### src/rtl/ifetch_buf.sv
// ifetch_buf: instruction fetch address generator and prefetch FIFO.
//
// Drives the instruction RAM fetch port (pc_n_o / iram_rd_o), captures the
// word the RAM returns one cycle after each issue into a small FIFO, and
// presents the FIFO head to decode with a valid/ready handshake. A redirect
// (jump_i) flushes buffered and in-flight fetches and issues the target in
// the same cycle.
//
// Ports:
//   clk          clock
//   rst_n        asynchronous active-low reset
//   pc_n_o       fetch address to the instruction RAM
//   iram_rd_o    fetch read enable (data returns on inst_i next cycle)
//   inst_i       instruction word from the RAM
//   jump_i       redirect request
//   jump_addr_i  redirect target
//   id_valid_o   head entry valid
//   id_ready_i   decode accepts head entry
//   id_inst_o    head instruction
//   id_pc_o      head PC
//   id_err_o     head entry came from a misaligned redirect
//
// Optional feature macro: IFETCH_MISALIGN_EN
//   defined   - misaligned redirect targets are fetched word-aligned and the
//               resulting entry is tagged with id_err_o=1
//   undefined - target low bits are silently dropped, id_err_o tied 0

module ifetch_buf #(
    parameter logic [31:0] RESET_PC   = 32'h0000_0000,
    parameter int unsigned FIFO_DEPTH = 2
) (
    input  logic        clk,
    input  logic        rst_n,
    output logic [31:0] pc_n_o,
    output logic        iram_rd_o,
    input  logic [31:0] inst_i,
    input  logic        jump_i,
    input  logic [31:0] jump_addr_i,
    output logic        id_valid_o,
    input  logic        id_ready_i,
    output logic [31:0] id_inst_o,
    output logic [31:0] id_pc_o,
    output logic        id_err_o
);

    localparam int unsigned PW = $clog2(FIFO_DEPTH);
    localparam int unsigned CW = PW + 1;
    // One extra bit so count + inflight never overflows before the compare.
    localparam int unsigned OW = CW + 1;

    typedef enum logic {
        BOOT,
        RUN
    } state_e;

    state_e          state_q, state_d;
    logic [1:0]      boot_cnt_q, boot_cnt_d;
    logic [31:0]     fetch_pc_q, fetch_pc_d;
    logic [31:0]     req_pc_q, req_pc_d;
    logic            inflight_q, inflight_d;
    logic [PW-1:0]   rptr_q, rptr_d;
    logic [PW-1:0]   wptr_q, wptr_d;
    logic [CW-1:0]   count_q, count_d;
    logic [31:0]     inst_mem_q [FIFO_DEPTH];
    logic [31:0]     inst_mem_d [FIFO_DEPTH];
    logic [31:0]     pc_mem_q   [FIFO_DEPTH];
    logic [31:0]     pc_mem_d   [FIFO_DEPTH];

    logic [31:0]     jump_tgt;
    logic            pop;
    logic            push;
    logic            issue;
    logic [OW-1:0]   occ;

    assign jump_tgt = {jump_addr_i[31:2], 2'b00};

`ifdef IFETCH_MISALIGN_EN
    logic            jump_mis;
    logic            req_err_q, req_err_d;
    logic            err_mem_q [FIFO_DEPTH];
    logic            err_mem_d [FIFO_DEPTH];

    assign jump_mis = |jump_addr_i[1:0];
    assign id_err_o = err_mem_q[rptr_q];
`else
    logic            unused_jump_lsb;

    assign unused_jump_lsb = ^jump_addr_i[1:0];
    assign id_err_o        = 1'b0;
`endif

    assign id_inst_o = inst_mem_q[rptr_q];
    assign id_pc_o   = pc_mem_q[rptr_q];

    // Fetch control and decode handshake
    always_comb begin
        id_valid_o = (count_q != '0) & ~jump_i;
        pop        = id_valid_o & id_ready_i;
        pc_n_o     = jump_i ? jump_tgt : fetch_pc_q;
        // Occupancy after this cycle's pop, counting the fetch whose data
        // arrives now; a new issue must still find a free slot for itself.
        occ        = OW'(count_q) + OW'(inflight_q) - OW'(pop);
        issue      = jump_i | ((state_q == RUN) && (occ < OW'(FIFO_DEPTH)));
        iram_rd_o  = issue;
        push       = inflight_q & ~jump_i;
    end

    // Boot sequencing
    always_comb begin
        state_d    = state_q;
        boot_cnt_d = boot_cnt_q;
        unique case (state_q)
            BOOT: begin
                if (boot_cnt_q == 2'd2) begin
                    state_d = RUN;
                end else begin
                    boot_cnt_d = boot_cnt_q + 2'd1;
                end
            end
            RUN: begin
                state_d = RUN;
            end
            default: begin
                state_d = BOOT;
            end
        endcase
    end

    // Fetch address and in-flight request tracking
    always_comb begin
        fetch_pc_d = fetch_pc_q;
        req_pc_d   = req_pc_q;
        inflight_d = issue;
`ifdef IFETCH_MISALIGN_EN
        req_err_d  = req_err_q;
`endif
        if (issue) begin
            req_pc_d   = pc_n_o;
            fetch_pc_d = pc_n_o + 32'd4;
`ifdef IFETCH_MISALIGN_EN
            req_err_d  = jump_i & jump_mis;
`endif
        end
    end

    // Prefetch FIFO
    always_comb begin
        rptr_d     = rptr_q;
        wptr_d     = wptr_q;
        count_d    = count_q;
        inst_mem_d = inst_mem_q;
        pc_mem_d   = pc_mem_q;
`ifdef IFETCH_MISALIGN_EN
        err_mem_d  = err_mem_q;
`endif
        if (jump_i) begin
            rptr_d  = '0;
            wptr_d  = '0;
            count_d = '0;
        end else begin
            if (push) begin
                inst_mem_d[wptr_q] = inst_i;
                pc_mem_d[wptr_q]   = req_pc_q;
`ifdef IFETCH_MISALIGN_EN
                err_mem_d[wptr_q]  = req_err_q;
`endif
                wptr_d = wptr_q + PW'(1);
            end
            if (pop) begin
                rptr_d = rptr_q + PW'(1);
            end
            unique case ({push, pop})
                2'b10:   count_d = count_q + CW'(1);
                2'b01:   count_d = count_q - CW'(1);
                default: count_d = count_q;
            endcase
        end
    end

    always_ff @(posedge clk or negedge rst_n) begin
        if (!rst_n) begin
            state_q    <= BOOT;
            boot_cnt_q <= '0;
            fetch_pc_q <= RESET_PC;
            req_pc_q   <= '0;
            inflight_q <= 1'b0;
            rptr_q     <= '0;
            wptr_q     <= '0;
            count_q    <= '0;
            inst_mem_q <= '{default: '0};
            pc_mem_q   <= '{default: '0};
`ifdef IFETCH_MISALIGN_EN
            req_err_q  <= 1'b0;
            err_mem_q  <= '{default: 1'b0};
`endif
        end else begin
            state_q    <= state_d;
            boot_cnt_q <= boot_cnt_d;
            fetch_pc_q <= fetch_pc_d;
            req_pc_q   <= req_pc_d;
            inflight_q <= inflight_d;
            rptr_q     <= rptr_d;
            wptr_q     <= wptr_d;
            count_q    <= count_d;
            inst_mem_q <= inst_mem_d;
            pc_mem_q   <= pc_mem_d;
`ifdef IFETCH_MISALIGN_EN
            req_err_q  <= req_err_d;
            err_mem_q  <= err_mem_d;
`endif
        end
    end

endmodule
### config.mk
export PLATFORM = asap7
export DESIGN_NAME = ifetch_buf
export DESIGN_NICKNAME = d
export VERILOG_FILES = /design/src/rtl/ifetch_buf.sv
export SDC_FILE = /design/constraint.sdc
export NUM_CORES = 1
export LEC_CHECK = 0
export ABC_CLOCK_PERIOD_IN_PS = 420
export BUFFER_PORTS_ARGS = -buffer_cell BUFx2_ASAP7_75t_R
export CORE_MARGIN = 1
export CORE_UTILIZATION = 28
export CORNER = WC
export CTS_CLUSTER_DIAMETER = 15
export DETAILED_ROUTE_END_ITERATION = 6
export GPL_ROUTABILITY_DRIVEN = 1
export GPL_TIMING_DRIVEN = 0
export PLACE_DENSITY = 0.59
export SETUP_SLACK_MARGIN = 40.0
export SYNTH_ARGS = -nofsm -noshare
export SYNTH_HDL_FRONTEND = slang
export SYNTH_SLANG_ARGS = --single-unit
### constraint.sdc
# times in ps, capacitances in fF
create_clock -name clk -period 420 [get_ports clk]
set_clock_uncertainty 10 [all_clocks]
set_input_delay 84 -clock clk [delete_from_list [all_inputs] [get_ports clk]]
set_output_delay 84 -clock clk [all_outputs]
set_load 5 [all_outputs]
[Word-level counts from Yosys, hierarchy flattened]
Index checks and enable logic that the tools add are counted.
Storage, ports and cells
  register bits: 200
  latch bits: 0
  bits in writable memories: 0
  ROM bits: 0
  input bits: 68
  output and inout port bits: 99
  memories kept: 0
Operators by class
  $add $sub $neg: 8
  $mul: 0
  div/mod/pow operators: 0
  magnitude comparators: 4
  equality and inequality tests: 3
  shift-type cells: 0
  mux-type cells: 19
  bitwise operators: 9
  reductions and logical operators: 8
Operators with widths (number)
  $mux W32: 8
  $bwmux W64: 2
  $add A32 B3 Y32 const B: 1
  $demux W32 S1: 1
  $reduce_bool A2 Y1: 3
  $mux W1: 5
  $add A2 B1 Y2 const B: 2
  $eq A2 B2 Y1 const B: 2
  $ge A2 B2 Y1 const B: 2
  $not A1 Y2: 2
  $pmux W2 S2: 1
  $reduce_and A2 Y1: 2
  $add A2 B1 Y3: 1
  $and A1 B1 Y1: 3
  $lt A3 B2 Y1 const B: 1
  $not A1 Y1: 3
  $reduce_bool A3 Y1: 1
  $sub A3 B1 Y3: 1
  $add A1 B1 Y1 const B: 2
  $eq A2 B1 Y1 const B: 1
  $logic_and A1 B1 Y1: 2
  $lt A2 B1 Y1 const B: 1
  $mux W2: 1
  $pmux W1 S2: 1
  other kinds (2): 2

[Depth between registers and ports, before layout]
Gate-level depths: netlist of run 1.
  depth after elaboration: 7
  mapped depth: 10
  mapped depth without buffers: 6

[Worst setup path after synthesis of run 1]
Ideal clock, no wire load.
  kind: input -> register
  start: in jump_i
  end: reg fetch_pc_q[30]
  library setup time: 34.5 ps
  arrival time: 434.5 ps
  required time: 375.5 ps
  setup slack: -59.1 ps
  cell stages on the path: 9
  cells stage by stage: BUFx6f NOR2x1 AO21x1 BUFx3 AND4x2 BUFx6f AND4x2 AO21x1 AO31x2
Between the ends
  elaborated cells on any way between the ends: 9
RTL lines
  start, declared: line 37  | input logic jump_i,
  $mux W32: line 99  | pc_n_o = jump_i ? jump_tgt : fetch_pc_q;
  named net pc_n_o[6]: line 34  | output logic [31:0] pc_n_o,
  $add A32 B3 Y32: line 139  | fetch_pc_d = pc_n_o + 32'd4;
  end signal, assigned: line 199  | fetch_pc_q <= fetch_pc_d;
  end, declared: line 58  | logic [31:0] fetch_pc_q, fetch_pc_d;
The timed path passes the listed nets, and every way through them passes these cells.
A chain may end at the register's enable or synchronous reset.

[Final worst setup path of run 1]
  start: reg rptr_q
  end: out id_inst_o[27]
Between the ends
  cells in the longest elaborated chain, start to end: 4
Ends and longest elaborated chain
  start, declared: line 61  | logic [PW-1:0] rptr_q, rptr_d;
  start signal, assigned: line 202  | rptr_q <= rptr_d;
  $not A1 Y2 (implied by the code): line 92  | assign id_inst_o = inst_mem_q[rptr_q];
  $mux W32 (implied by the code) (3 in series): line 92
  end, declared: line 41  | output logic [31:0] id_inst_o,
No other way between the ends. The select of a mux whose other input is x is not followed.

==> flow_summary.ini, run 1 <==
[outcome]
status = finished with violations
violations = setup timing

[yosys]
synth-async-reset-ratio = 1.00
syn_area_sq_um = 151
syn-instance-count = 1052
ys_ff_latch = 198
synth_cell_types = 37
syn_area_per_cell_sq_um = 0.144
synth-main-ff-cell = DFFASRHQNx1
ys_seq_area_frac = 0.495
yosys_warnings = 1

[power_and_ir_drop]
ir_drop_v = 0.00276
p_per_area_nw_per_um2 = 8370
p_leak_nw = 2640
power.total_mw = 1.86

[clock_network]
cts_tree = built
clk_latency_ps = 120
clock-sinks = 198
cts-root-buf = BUFx8
ctsHtreeMaxLevel = 4
numCtsBuffers = 17
clock_path_buffers = 2
clk_pin_slew_ps = 22

[global_route]
first_global_vias = 10700
overflow = 0
grt_max_degree = 57
grt_pass1_wl_microns = 6160
gr-usage-all-layers = 0.0784

[floorplanning]
core_sq_um = 533
die_x_microns = 25.3
die_y_microns = 25.3
io_pins = 167
die_area_sq_um = 638
start_util = 0.284
row_count = 85

[place]
portBuffers = 162
postPlaceCellArea_sq_um = 182
post-place-ws_ps = -95.3
dpl.hpwl_microns = 2840
placed_cells = 1584
globalplace.congestion = 0.556

[routing]
m4_length_microns = 352
antenna_left = 0
wl_m2_microns = 1620
wl_microns = 4140
via_per_inst = 6.46
drtIter0Drc = 201
routedWlPerCell_microns = 2.30
drt-pass1-iter-count = 4
drcViolationCount = 0
vias = 11600
dr_wl_m3_microns = 2070

[timing]
setup_ws_ps = -102
setup_viol = 148
rsz0062_at_grt = yes
max-slew-margin-rel = 0.472
finalSetupTns_ps = -7189
worst_pin_slew_ps = 169
fmax_mhz = 1920
fin_crit_sh = 1.24
finalHoldViolCount = 0
maxSlewViolCount = 0
period_needed_ps = 522
timing.hold.ws_ps = 9.68

[cells_and_area]
syn_to_final_growth_pct = 46.4
finish.instance_area_sq_um = 222
stdcell_count = 1800
multi_input_area_sq_um = 68.3
final_nets = 1685
final_cell_mix = DFFASRHQNx1 (198), TIEHIx1 (198), BUFx2 (195)
fin_util = 0.416
drive_gt1_frac = 0.460
n_antenna_cell = 0
regArea_sq_um = 75.1
nFillCells = 2529

[critical_path]
timing.critical_path.buf_inv = 5
r2r_start = fetch_pc_q[2]$_DFFE_PN0P_
crit_slowest_cell = DFFASRHQNx1
cp-startpoint = rptr_q$_DFFE_PN0P_
cp_top_family = buffers and inverters
crit_path_end_kind = output port
crit_end = id_inst_o[27]
crit_type = reg2out
worst-path-stages = 6
crit_fanout = 8
crit_chain = BUFx3 > BUFx12f > BUFx6f > BUFx12f > OA21x2 > BUFx6f
worst_r2r_endpoint = fetch_pc_q[30]$_DFFE_PN0P_
critPathArrivalTime_ps = 428
r2r_slack_ps = -48
reg2regPathDepth = 8
cp.required_ps = 326
max_stage_delay_ps = 106
start_kind = flip-flop

[worst_hold_path]
hold_path.class = in2reg

[run]
cap_violations = 0
==> worst min-delay path by stage <==
stage	startpoint	endpoint	slack [ps]	depth (start not counted)
6_report	inst_i[11]	inst_mem_q[11]$_DFFE_PN0P_	10	3
4_1_cts	id_ready_i	count_q[1]$_DFFE_PN0P_	0.4	3
3_5_place_dp	pc_mem_q[43]$_DFFE_PN0P_	pc_mem_q[43]$_DFFE_PN0P_	75	1
3_3_place_gp	pc_mem_q[46]$_DFFE_PN0P_	pc_mem_q[46]$_DFFE_PN0P_	75	1
2_1_floorplan	rst_n	boot_cnt_q[0]$_DFFE_PN0P_	46	0
5_1_grt	inst_i[14]	inst_mem_q[46]$_DFFE_PN0P_	2	3
==> report_power, final <==
part           switching, mW  internal [mW]  total (mW)
logic                  0.372          0.432       0.806
registers             0.0758          0.545       0.621
clock network          0.187          0.241       0.428
total                  0.635           1.22        1.86
==> kinds of logic after synthesis <==
| group | count (synthesis) | synth area share |
|---|---|---|
| and+or+nand+nor | 347 | 0.204 |
| DFF | 198 | 0.495 |
| xor gates and xnor gates | 17 | 0.0186 |
| AOI/OAI and AO/OA | 314 | 0.210 |
| buffers and inverters | 174 | 0.0718 |
| other | 2 | 0.000577 |
==> worst reg2reg max path: stages, from the launching register on <==
cell and delay, ps:
DFFASRHQNx1 96, BUFx3 38, NOR2x1 16, AO21x2 37, AND4x2 60, BUFx6f 35, AND4x2 69, AO21x1 40
AO31x2 32
==> flip-flops by register name, summed over array words and instances (netlist names) <==
name	count
inst_mem_q	64
pc_mem_q	64
fetch_pc_q	32
req_pc_q	30
boot_cnt_q	2
count_q	2
inflight_q	1
rptr_q	1
state_q	1
wptr_q	1
==> routing by layer <==
layer | up-vias | global-route usage | part of all wire
M7 | - | 0 | 0
M6 | 0 | 0 | 0
M5 | 0 | 0.0203 | 0.024
M4 | 107 | 0.0254 | 0.085
M3 | 658 | 0.158 | 0.50
M2 | 6559 | 0.179 | 0.39
M1 | 4307 | - | -
==> synthesized netlist by cell type (2+ instances only) <==
master         n  area (sq um)
OR2x2          6         0.525
BUFx4f         3         0.350
OAI21x1        4         0.467
XOR2x2         7          1.12
BUFx3         10         0.875
INVx1         80          3.50
NOR2x1        88          7.70
DFFASRHQNx1  198          75.1
BUFx2         76          5.54
OR3x1          6         0.525
XNOR2x2        4         0.642
AND3x1        14          1.22
AOI22x1        2         0.292
AO21x1       121          10.6
AO31x2         2         0.467
AOI21x1       44          5.13
AO22x1         2         0.262
OAI22x1        4         0.583
AO21x2         2         0.204
OA21x2       129          13.2
AND4x1        16          1.63
AND4x2         2         0.233
AND2x2        74          6.47
AOI221x1       2         0.408
XOR2x1         6          1.05
BUFx6f         3         0.437
NAND2x1      136          11.9
NAND3x1        2         0.321
==> area by class of cell <==
class,instances,share of cell area
multi-input combinational,678,0.308
tap,170,0.0224
inverter,81,0.0164
timing repair buffer,349,0.173
tie,199,0.0392
clock inverter,12,0.00618
sequential,198,0.338
buffer,93,0.0704
clock buffer,20,0.0258
==> timing repair <==
| item | CTS | global route |
|---|---|---|
| hold endpoints to repair | 114 | 1 |
| gates cloned | 8 | 8 |
| pin swaps | 45 | 31 |
| endpoints found under the setup margin | 281 | 287 |
| resized for setup | 314 | 199 |
| hold buffers | 35 | 1 |
| setup buffers | 96 | 36 |
Note: power is estimated with default switching activity, not from simulation.
==> run 2, diff against run 1 <==
--- a/config.mk
+++ b/config.mk
@@ -5,16 +5,16 @@
 export SDC_FILE = /design/constraint.sdc
 export NUM_CORES = 1
 export LEC_CHECK = 0
-export ABC_CLOCK_PERIOD_IN_PS = 420
+export ABC_CLOCK_PERIOD_IN_PS = 495
 export BUFFER_PORTS_ARGS = -buffer_cell BUFx2_ASAP7_75t_R
 export CORE_MARGIN = 1
-export CORE_UTILIZATION = 28
+export CORE_UTILIZATION = 55
 export CORNER = WC
 export CTS_CLUSTER_DIAMETER = 15
 export DETAILED_ROUTE_END_ITERATION = 6
 export GPL_ROUTABILITY_DRIVEN = 1
 export GPL_TIMING_DRIVEN = 0
-export PLACE_DENSITY = 0.59
+export PLACE_DENSITY = 0.89
 export SETUP_SLACK_MARGIN = 40.0
 export SYNTH_ARGS = -nofsm -noshare
 export SYNTH_HDL_FRONTEND = slang
==> constraint.sdc (replaced) <==
# times in ps, capacitances in fF
create_clock -name clk -period 495 [get_ports clk]
set_clock_uncertainty 10 [all_clocks]
set_input_delay 99 -clock clk [delete_from_list [all_inputs] [get_ports clk]]
set_output_delay 99 -clock clk [all_outputs]
set_load 5 [all_outputs]
==> run 2 against run 1 <==
  * The flow still finishes with violations (setup timing)
  * Register-to-register slack improved by 59 ps
  * Sequential power fell by 15%
  * Core utilization rose by 36 points
  * Die area fell by 46%
  * Wire length fell by 0.29%
  * Combinational power fell by 16%
  * Clock-buffer cell count fell by 2
  * Setup slack improved by 44 ps
  * Via count rose by 6.6%
  * Critical path depth rose by 1
  * Worst hold slack got worse by 0.54 ps
  * Global-route usage rose by 4.9 points
  * Largest power group unchanged
==> flow_summary.ini, run 2 (synthesized netlist as in run 1, its figures left out) <==
[place]
portBuffers = 162
placed_cells = 1536
globalplace.congestion = 0.561
dpl.hpwl_microns = 2470
post-place-ws_ps = -47.3

[cells_and_area]
n_antenna_cell = 0
final_common_cell = BUFx2
multi_input_area_sq_um = 68.2
final_nets = 1657
drive_gt1_frac = 0.451
top_regs = inst_mem_q: 64 flops, pc_mem_q: 64 flops, fetch_pc_q: 32 flops
nFillCells = 919
syn_to_final_growth_pct = 40.0
final_cell_mix = BUFx2 (203), DFFASRHQNx1 (198), TIEHIx1 (198)
regArea_sq_um = 75.1
stdcell_count = 1724

[global_route]
first_global_vias = 10800
gr-usage-all-layers = 0.128
grt_pass1_wl_microns = 5640
overflow = 0
grt_max_degree = 57

[critical_path]
cp_top_family = buffers and inverters
crit_chain = BUFx6f > OA21x2 > AO21x1 > AOI21x1 > INVx2 > BUFx6f > BUFx12f
critPathArrivalTime_ps = 443
cp.required_ps = 386
cp-startpoint = inflight_q$_DFF_PN0_
crit_slowest_cell = DFFASRHQNx1
crit_fanout = 3
timing.critical_path.buf_inv = 4
start_kind = flip-flop
crit_type = reg2out
max_stage_delay_ps = 97
r2r_start = fetch_pc_q[17]$_DFFE_PN0P_
crit_path_end_kind = output port
critPathMostFrequentCell = BUFx6f

[timing]
worst_pin_slew_ps = 194
maxSlewViolCount = 0
setup_viol = 65
setup_ws_ps = -57.3
fmax_mhz = 1810
max-slew-margin-rel = 0.395
fin_crit_sh = 1.12
period_needed_ps = 552
timing.hold.ws_ps = 9.15
finalHoldViolCount = 0
rsz0062_at_grt = yes

[power_and_ir_drop]
switchingPower_mw = 0.544
ir_drop_v = 0.00514
p_per_area_nw_per_um2 = 7070
p_leak_nw = 2350
p_seq_frac = 0.354
swShare = 0.363
clockPowerShare = 0.192
p_int_mw = 0.952
p_comb_frac = 0.454

[clock_network]
ctsHtreeMaxLevel = 4
clk_pin_slew_ps = 29
clk_latency_ps = 129
cts-root-buf = BUFx4
clock_path_buffers = 2
clock-sinks = 198
numCtsBuffers = 17
cts_tree = built

[outcome]
violations = setup timing
status = finished with violations

[floorplanning]
die_y_microns = 18.6
core_sq_um = 272
row_count = 61
start_util = 0.557
die_x_microns = 18.6
io_pins = 167
die_area_sq_um = 346

[routing]
antenna_left = 0
wl_microns = 4130
drtIter0Drc = 308
vias = 12400
routedWlPerCell_microns = 2.40
drt-pass1-iter-count = 7
via_per_inst = 7.19
drcViolationCount = 0

[worst_hold_path]
hold_path.class = in2reg
hp-start = id_ready_i

[run]
cap_violations = 0
[run 2: metrics by stage]
step           utilization  total power [mW]  TNS [ps]  cell area, sq um
2_1_floorplan            -             0.928         0               161
3_3_place_gp         0.649              1.03    -42549               177
3_5_place_dp         0.654              1.04      -619               178
4_1_cts              0.735              1.40     -2867               200
5_1_grt              0.779              1.53     -3569               212
6_report             0.779              1.50     -2751               212
[run 2: power groups by stage]
stage	logic [mW]	clock network, mW	registers (mW)
floorplan	0.404	0	0.524
global placement	0.501	0	0.533
detailed placement	0.511	0	0.533
CTS	0.594	0.287	0.523
global route	0.701	0.299	0.534
finish	0.680	0.288	0.530
[run 2: final timing paths]
check,to,slack [ps],depth (start not counted)
setup / recovery,iram_rd_o,-57,7
hold / removal,count_q[1]$_DFFE_PN0P_,9,3
setup reg to reg,fetch_pc_q[30]$_DFFE_PN0P_,12,7
hold reg to reg,pc_mem_q[51]$_DFFE_PN0P_,73,1
max in group asynchronous,fetch_pc_q[20]$_DFFE_PN0P_,288,5
min in group asynchronous,pc_mem_q[16]$_DFFE_PN0P_,12,3
[run 2: area by class of cell]
class                           instances  share of cell area
Buffer                                 93              0.0566
Clock buffer                           18              0.0168
Clock inverter                         14              0.0113
Inverter                               81              0.0169
Multi-Input combinational cell        678               0.321
Sequential cell                       198               0.354
Tap cell                              122              0.0168
Tie cell                              199              0.0410
Timing Repair Buffer                  321               0.165
[run 2: worst min-delay path, stage by stage]
cell     delay (ps)
BUFx2            30
OAI21x1          16
AND4x1           26
[run 2: per-layer routing]
layer | GRT usage | wire, microns | vias to the layer above
M7 | 0 | 1 | -
M6 | 0 | 2 | 2
M5 | 0.0304 | 152 | 4
M4 | 0.0363 | 626 | 162
M3 | 0.276 | 2200 | 1319
M2 | 0.283 | 1150 | 6662
M1 | - | - | 4252
[run 2: timing repair]
item                                    4_1_cts  5_1_grt
endpoints found under the setup margin      216      204
cloned                                        3       11
setup buffers                                74       33
resized for setup                           287      212
hold buffers                                 35        0
hold endpoints to repair                    106        0
pin swaps                                    26       31
==> run 3, diff against run 2 <==
--- a/config.mk
+++ b/config.mk
@@ -7,14 +7,16 @@
 export LEC_CHECK = 0
 export ABC_CLOCK_PERIOD_IN_PS = 495
 export BUFFER_PORTS_ARGS = -buffer_cell BUFx2_ASAP7_75t_R
+export CELL_PAD_IN_SITES_DETAIL_PLACEMENT = 0
+export CELL_PAD_IN_SITES_GLOBAL_PLACEMENT = 1
 export CORE_MARGIN = 1
-export CORE_UTILIZATION = 55
+export CORE_UTILIZATION = 35
 export CORNER = WC
 export CTS_CLUSTER_DIAMETER = 15
 export DETAILED_ROUTE_END_ITERATION = 6
 export GPL_ROUTABILITY_DRIVEN = 1
 export GPL_TIMING_DRIVEN = 0
-export PLACE_DENSITY = 0.89
+export PLACE_DENSITY = 0.76
 export SETUP_SLACK_MARGIN = 40.0
 export SYNTH_ARGS = -nofsm -noshare
 export SYNTH_HDL_FRONTEND = slang
==> run 3 against run 2 <==
  * The flow still finishes with violations (setup timing)
  * Wire length shrank 8.4%
  * Flip-flop and latch count did not move
  * Clock power up 3%
  * Die area grew 50%
  * Combinational power shrank 5.4%
  * Fmax up 0.55%
  * Cell count rose by 2.8%
  * Clock-buffer cell count increased by 1
  * Largest power group unchanged
  * Highest routed layer is now M5
==> flow_summary.ini, run 3 (synthesized netlist as in run 1, its figures left out) <==
[clock_network]
clock_path_buffers = 2
ctsHtreeMaxLevel = 4
clock-sinks = 198
clk_latency_ps = 136
cts-root-buf = BUFx4
clk_pin_slew_ps = 29
numCtsBuffers = 17
cts_tree = built

[place]
placed_cells = 1566
portBuffers = 162
post-place-ws_ps = -49.9
dpl.hpwl_microns = 2620
globalplace.congestion = 0.538

[power_and_ir_drop]
p_per_area_nw_per_um2 = 6940
p_int_mw = 0.938
clockPowerShare = 0.202
p_comb_frac = 0.439
ir_drop_v = 0.00313
switchingPower_mw = 0.524
p_seq_frac = 0.359
p_leak_nw = 2300
swShare = 0.358

[timing]
rsz0062_at_grt = yes
finalHoldViolCount = 0
period_needed_ps = 549
finalSetupTns_ps = -2917
fin_crit_sh = 1.11
setup_ws_ps = -54.3
maxSlewViolCount = 0
fmax_mhz = 1820
worst_pin_slew_ps = 141
setup_viol = 65
max-slew-margin-rel = 0.558

[floorplanning]
core_sq_um = 426
die_x_microns = 22.8
die_y_microns = 22.8
start_util = 0.356
die_area_sq_um = 520
row_count = 76
io_pins = 167

[critical_path]
crit_fanout = 3
critPathArrivalTime_ps = 440
cp.required_ps = 386
crit_path_end_kind = output port
max_stage_delay_ps = 96
crit_chain = BUFx6f > OA21x2 > AO21x1 > AOI21x1 > INVx2 > BUFx6f > BUFx12f
start_kind = flip-flop
critPathMostFrequentCell = BUFx6f
crit_slowest_cell = DFFASRHQNx1
crit_type = reg2out

[global_route]
gr-usage-all-layers = 0.0883
overflow = 0
first_global_vias = 10300
grt_max_degree = 72
grt_pass1_wl_microns = 5780

[routing]
wl_microns = 3790
drtIter0Drc = 174
dr_wl_m3_microns = 1850
routedWlPerCell_microns = 2.13
wl_m2_microns = 1520
drcViolationCount = 0
drt-pass1-iter-count = 3
top_layer = M5
vias = 11400
m4_length_microns = 344
antenna_left = 0
via_per_inst = 6.42

[worst_hold_path]
hold_path.class = in2reg

[cells_and_area]
final_nets = 1676
syn_to_final_growth_pct = 39.3
stdcell_count = 1773
top_regs = inst_mem_q: 64 flops, pc_mem_q: 64 flops, fetch_pc_q: 32 flops
final_common_cell = BUFx2
n_antenna_cell = 0
drive_gt1_frac = 0.449
final_cell_mix = BUFx2 (232), DFFASRHQNx1 (198), TIEHIx1 (198)

[outcome]
violations = setup timing
status = finished with violations

[run]
cap_violations = 0
==> run 3: cell count changes in the layout (fill, tap and decap cells not counted), sizes merged <==
| cell | previous run | this run |
|---|---|---|
| BUF | 432 | 452 |
| CKINVDC | 4 | 3 |
==> run 3: layout make-up <==
type	instances	area [sq um]
Tie cell	199	8.70
Clock inverter	13	2.16
Timing Repair Buffer	340	34.7
Tap cell	152	4.43
Multi-Input combinational cell	678	67.6
Sequential cell	198	75.1
Clock buffer	19	3.72
Fill cell	2140	215
Buffer	93	11.0
Inverter	81	3.59
==> run 3: timing repair <==
action | CTS | global route
hold buffers | 35 | 28
hold endpoints to repair | 127 | 45
resized for setup | 370 | 69
pin swaps | 38 | 23
endpoints found under the setup margin | 212 | 220
setup buffers | 85 | 22
cloned | 4 | 1
==> run 3: power groups by stage <==
stage                     combinational, mW  clock (mW)  sequential (mW)
after floorplan                       0.404           0            0.524
after global placement                0.508           0            0.535
after detailed placement              0.515           0            0.532
after CTS                             0.629       0.301            0.523
after global routing                  0.673       0.313            0.531
final                                 0.643       0.296            0.525
==> run 3: path summary, 6_finish.rpt <==
path | startpoint | endpoint | slack (ps) | depth (start not counted)
max reg2reg | fetch_pc_q[2]$_DFFE_PN0P_ | fetch_pc_q[30]$_DFFE_PN0P_ | 7 | 8
max in group asynchronous | rst_n | fetch_pc_q[12]$_DFFE_PN0P_ | 222 | 6
min reg2reg | pc_mem_q[61]$_DFFE_PN0P_ | pc_mem_q[61]$_DFFE_PN0P_ | 74 | 1
min in group asynchronous | rst_n | inst_mem_q[29]$_DFFE_PN0P_ | 30 | 4
min | inst_i[17] | inst_mem_q[17]$_DFFE_PN0P_ | 13 | 3
max | inflight_q$_DFF_PN0_ | iram_rd_o | -54 | 7
==> run 3: through the flow <==
stage	total power, mW	util	instance area (sq um)	hold slack (ps)
after floorplan	0.928	-	161	60.8
after global placement	1.04	0.417	178	74.6
after detailed placement	1.05	0.421	179	75.3
after CTS	1.45	0.481	205	1.40
after global routing	1.52	0.496	211	0.0883
final	1.46	0.496	211	13.3
==> run 3: routing by layer <==
metal / up-vias / GRT usage
M6: 0 / 0
M3: 585 / 0.176
M7: - / 0
M2: 6433 / 0.210
M5: 0 / 0.0177
M1: 4289 / -
M4: 82 / 0.0293
==> run 3: worst max-delay path: cells and delay by family (launching register included) <==
| kind | cells | cell delay (ps) |
|---|---|---|
| compound gates | 3 | 97 |
| buf+inv | 4 | 111 |
| flops | 1 | 96 |
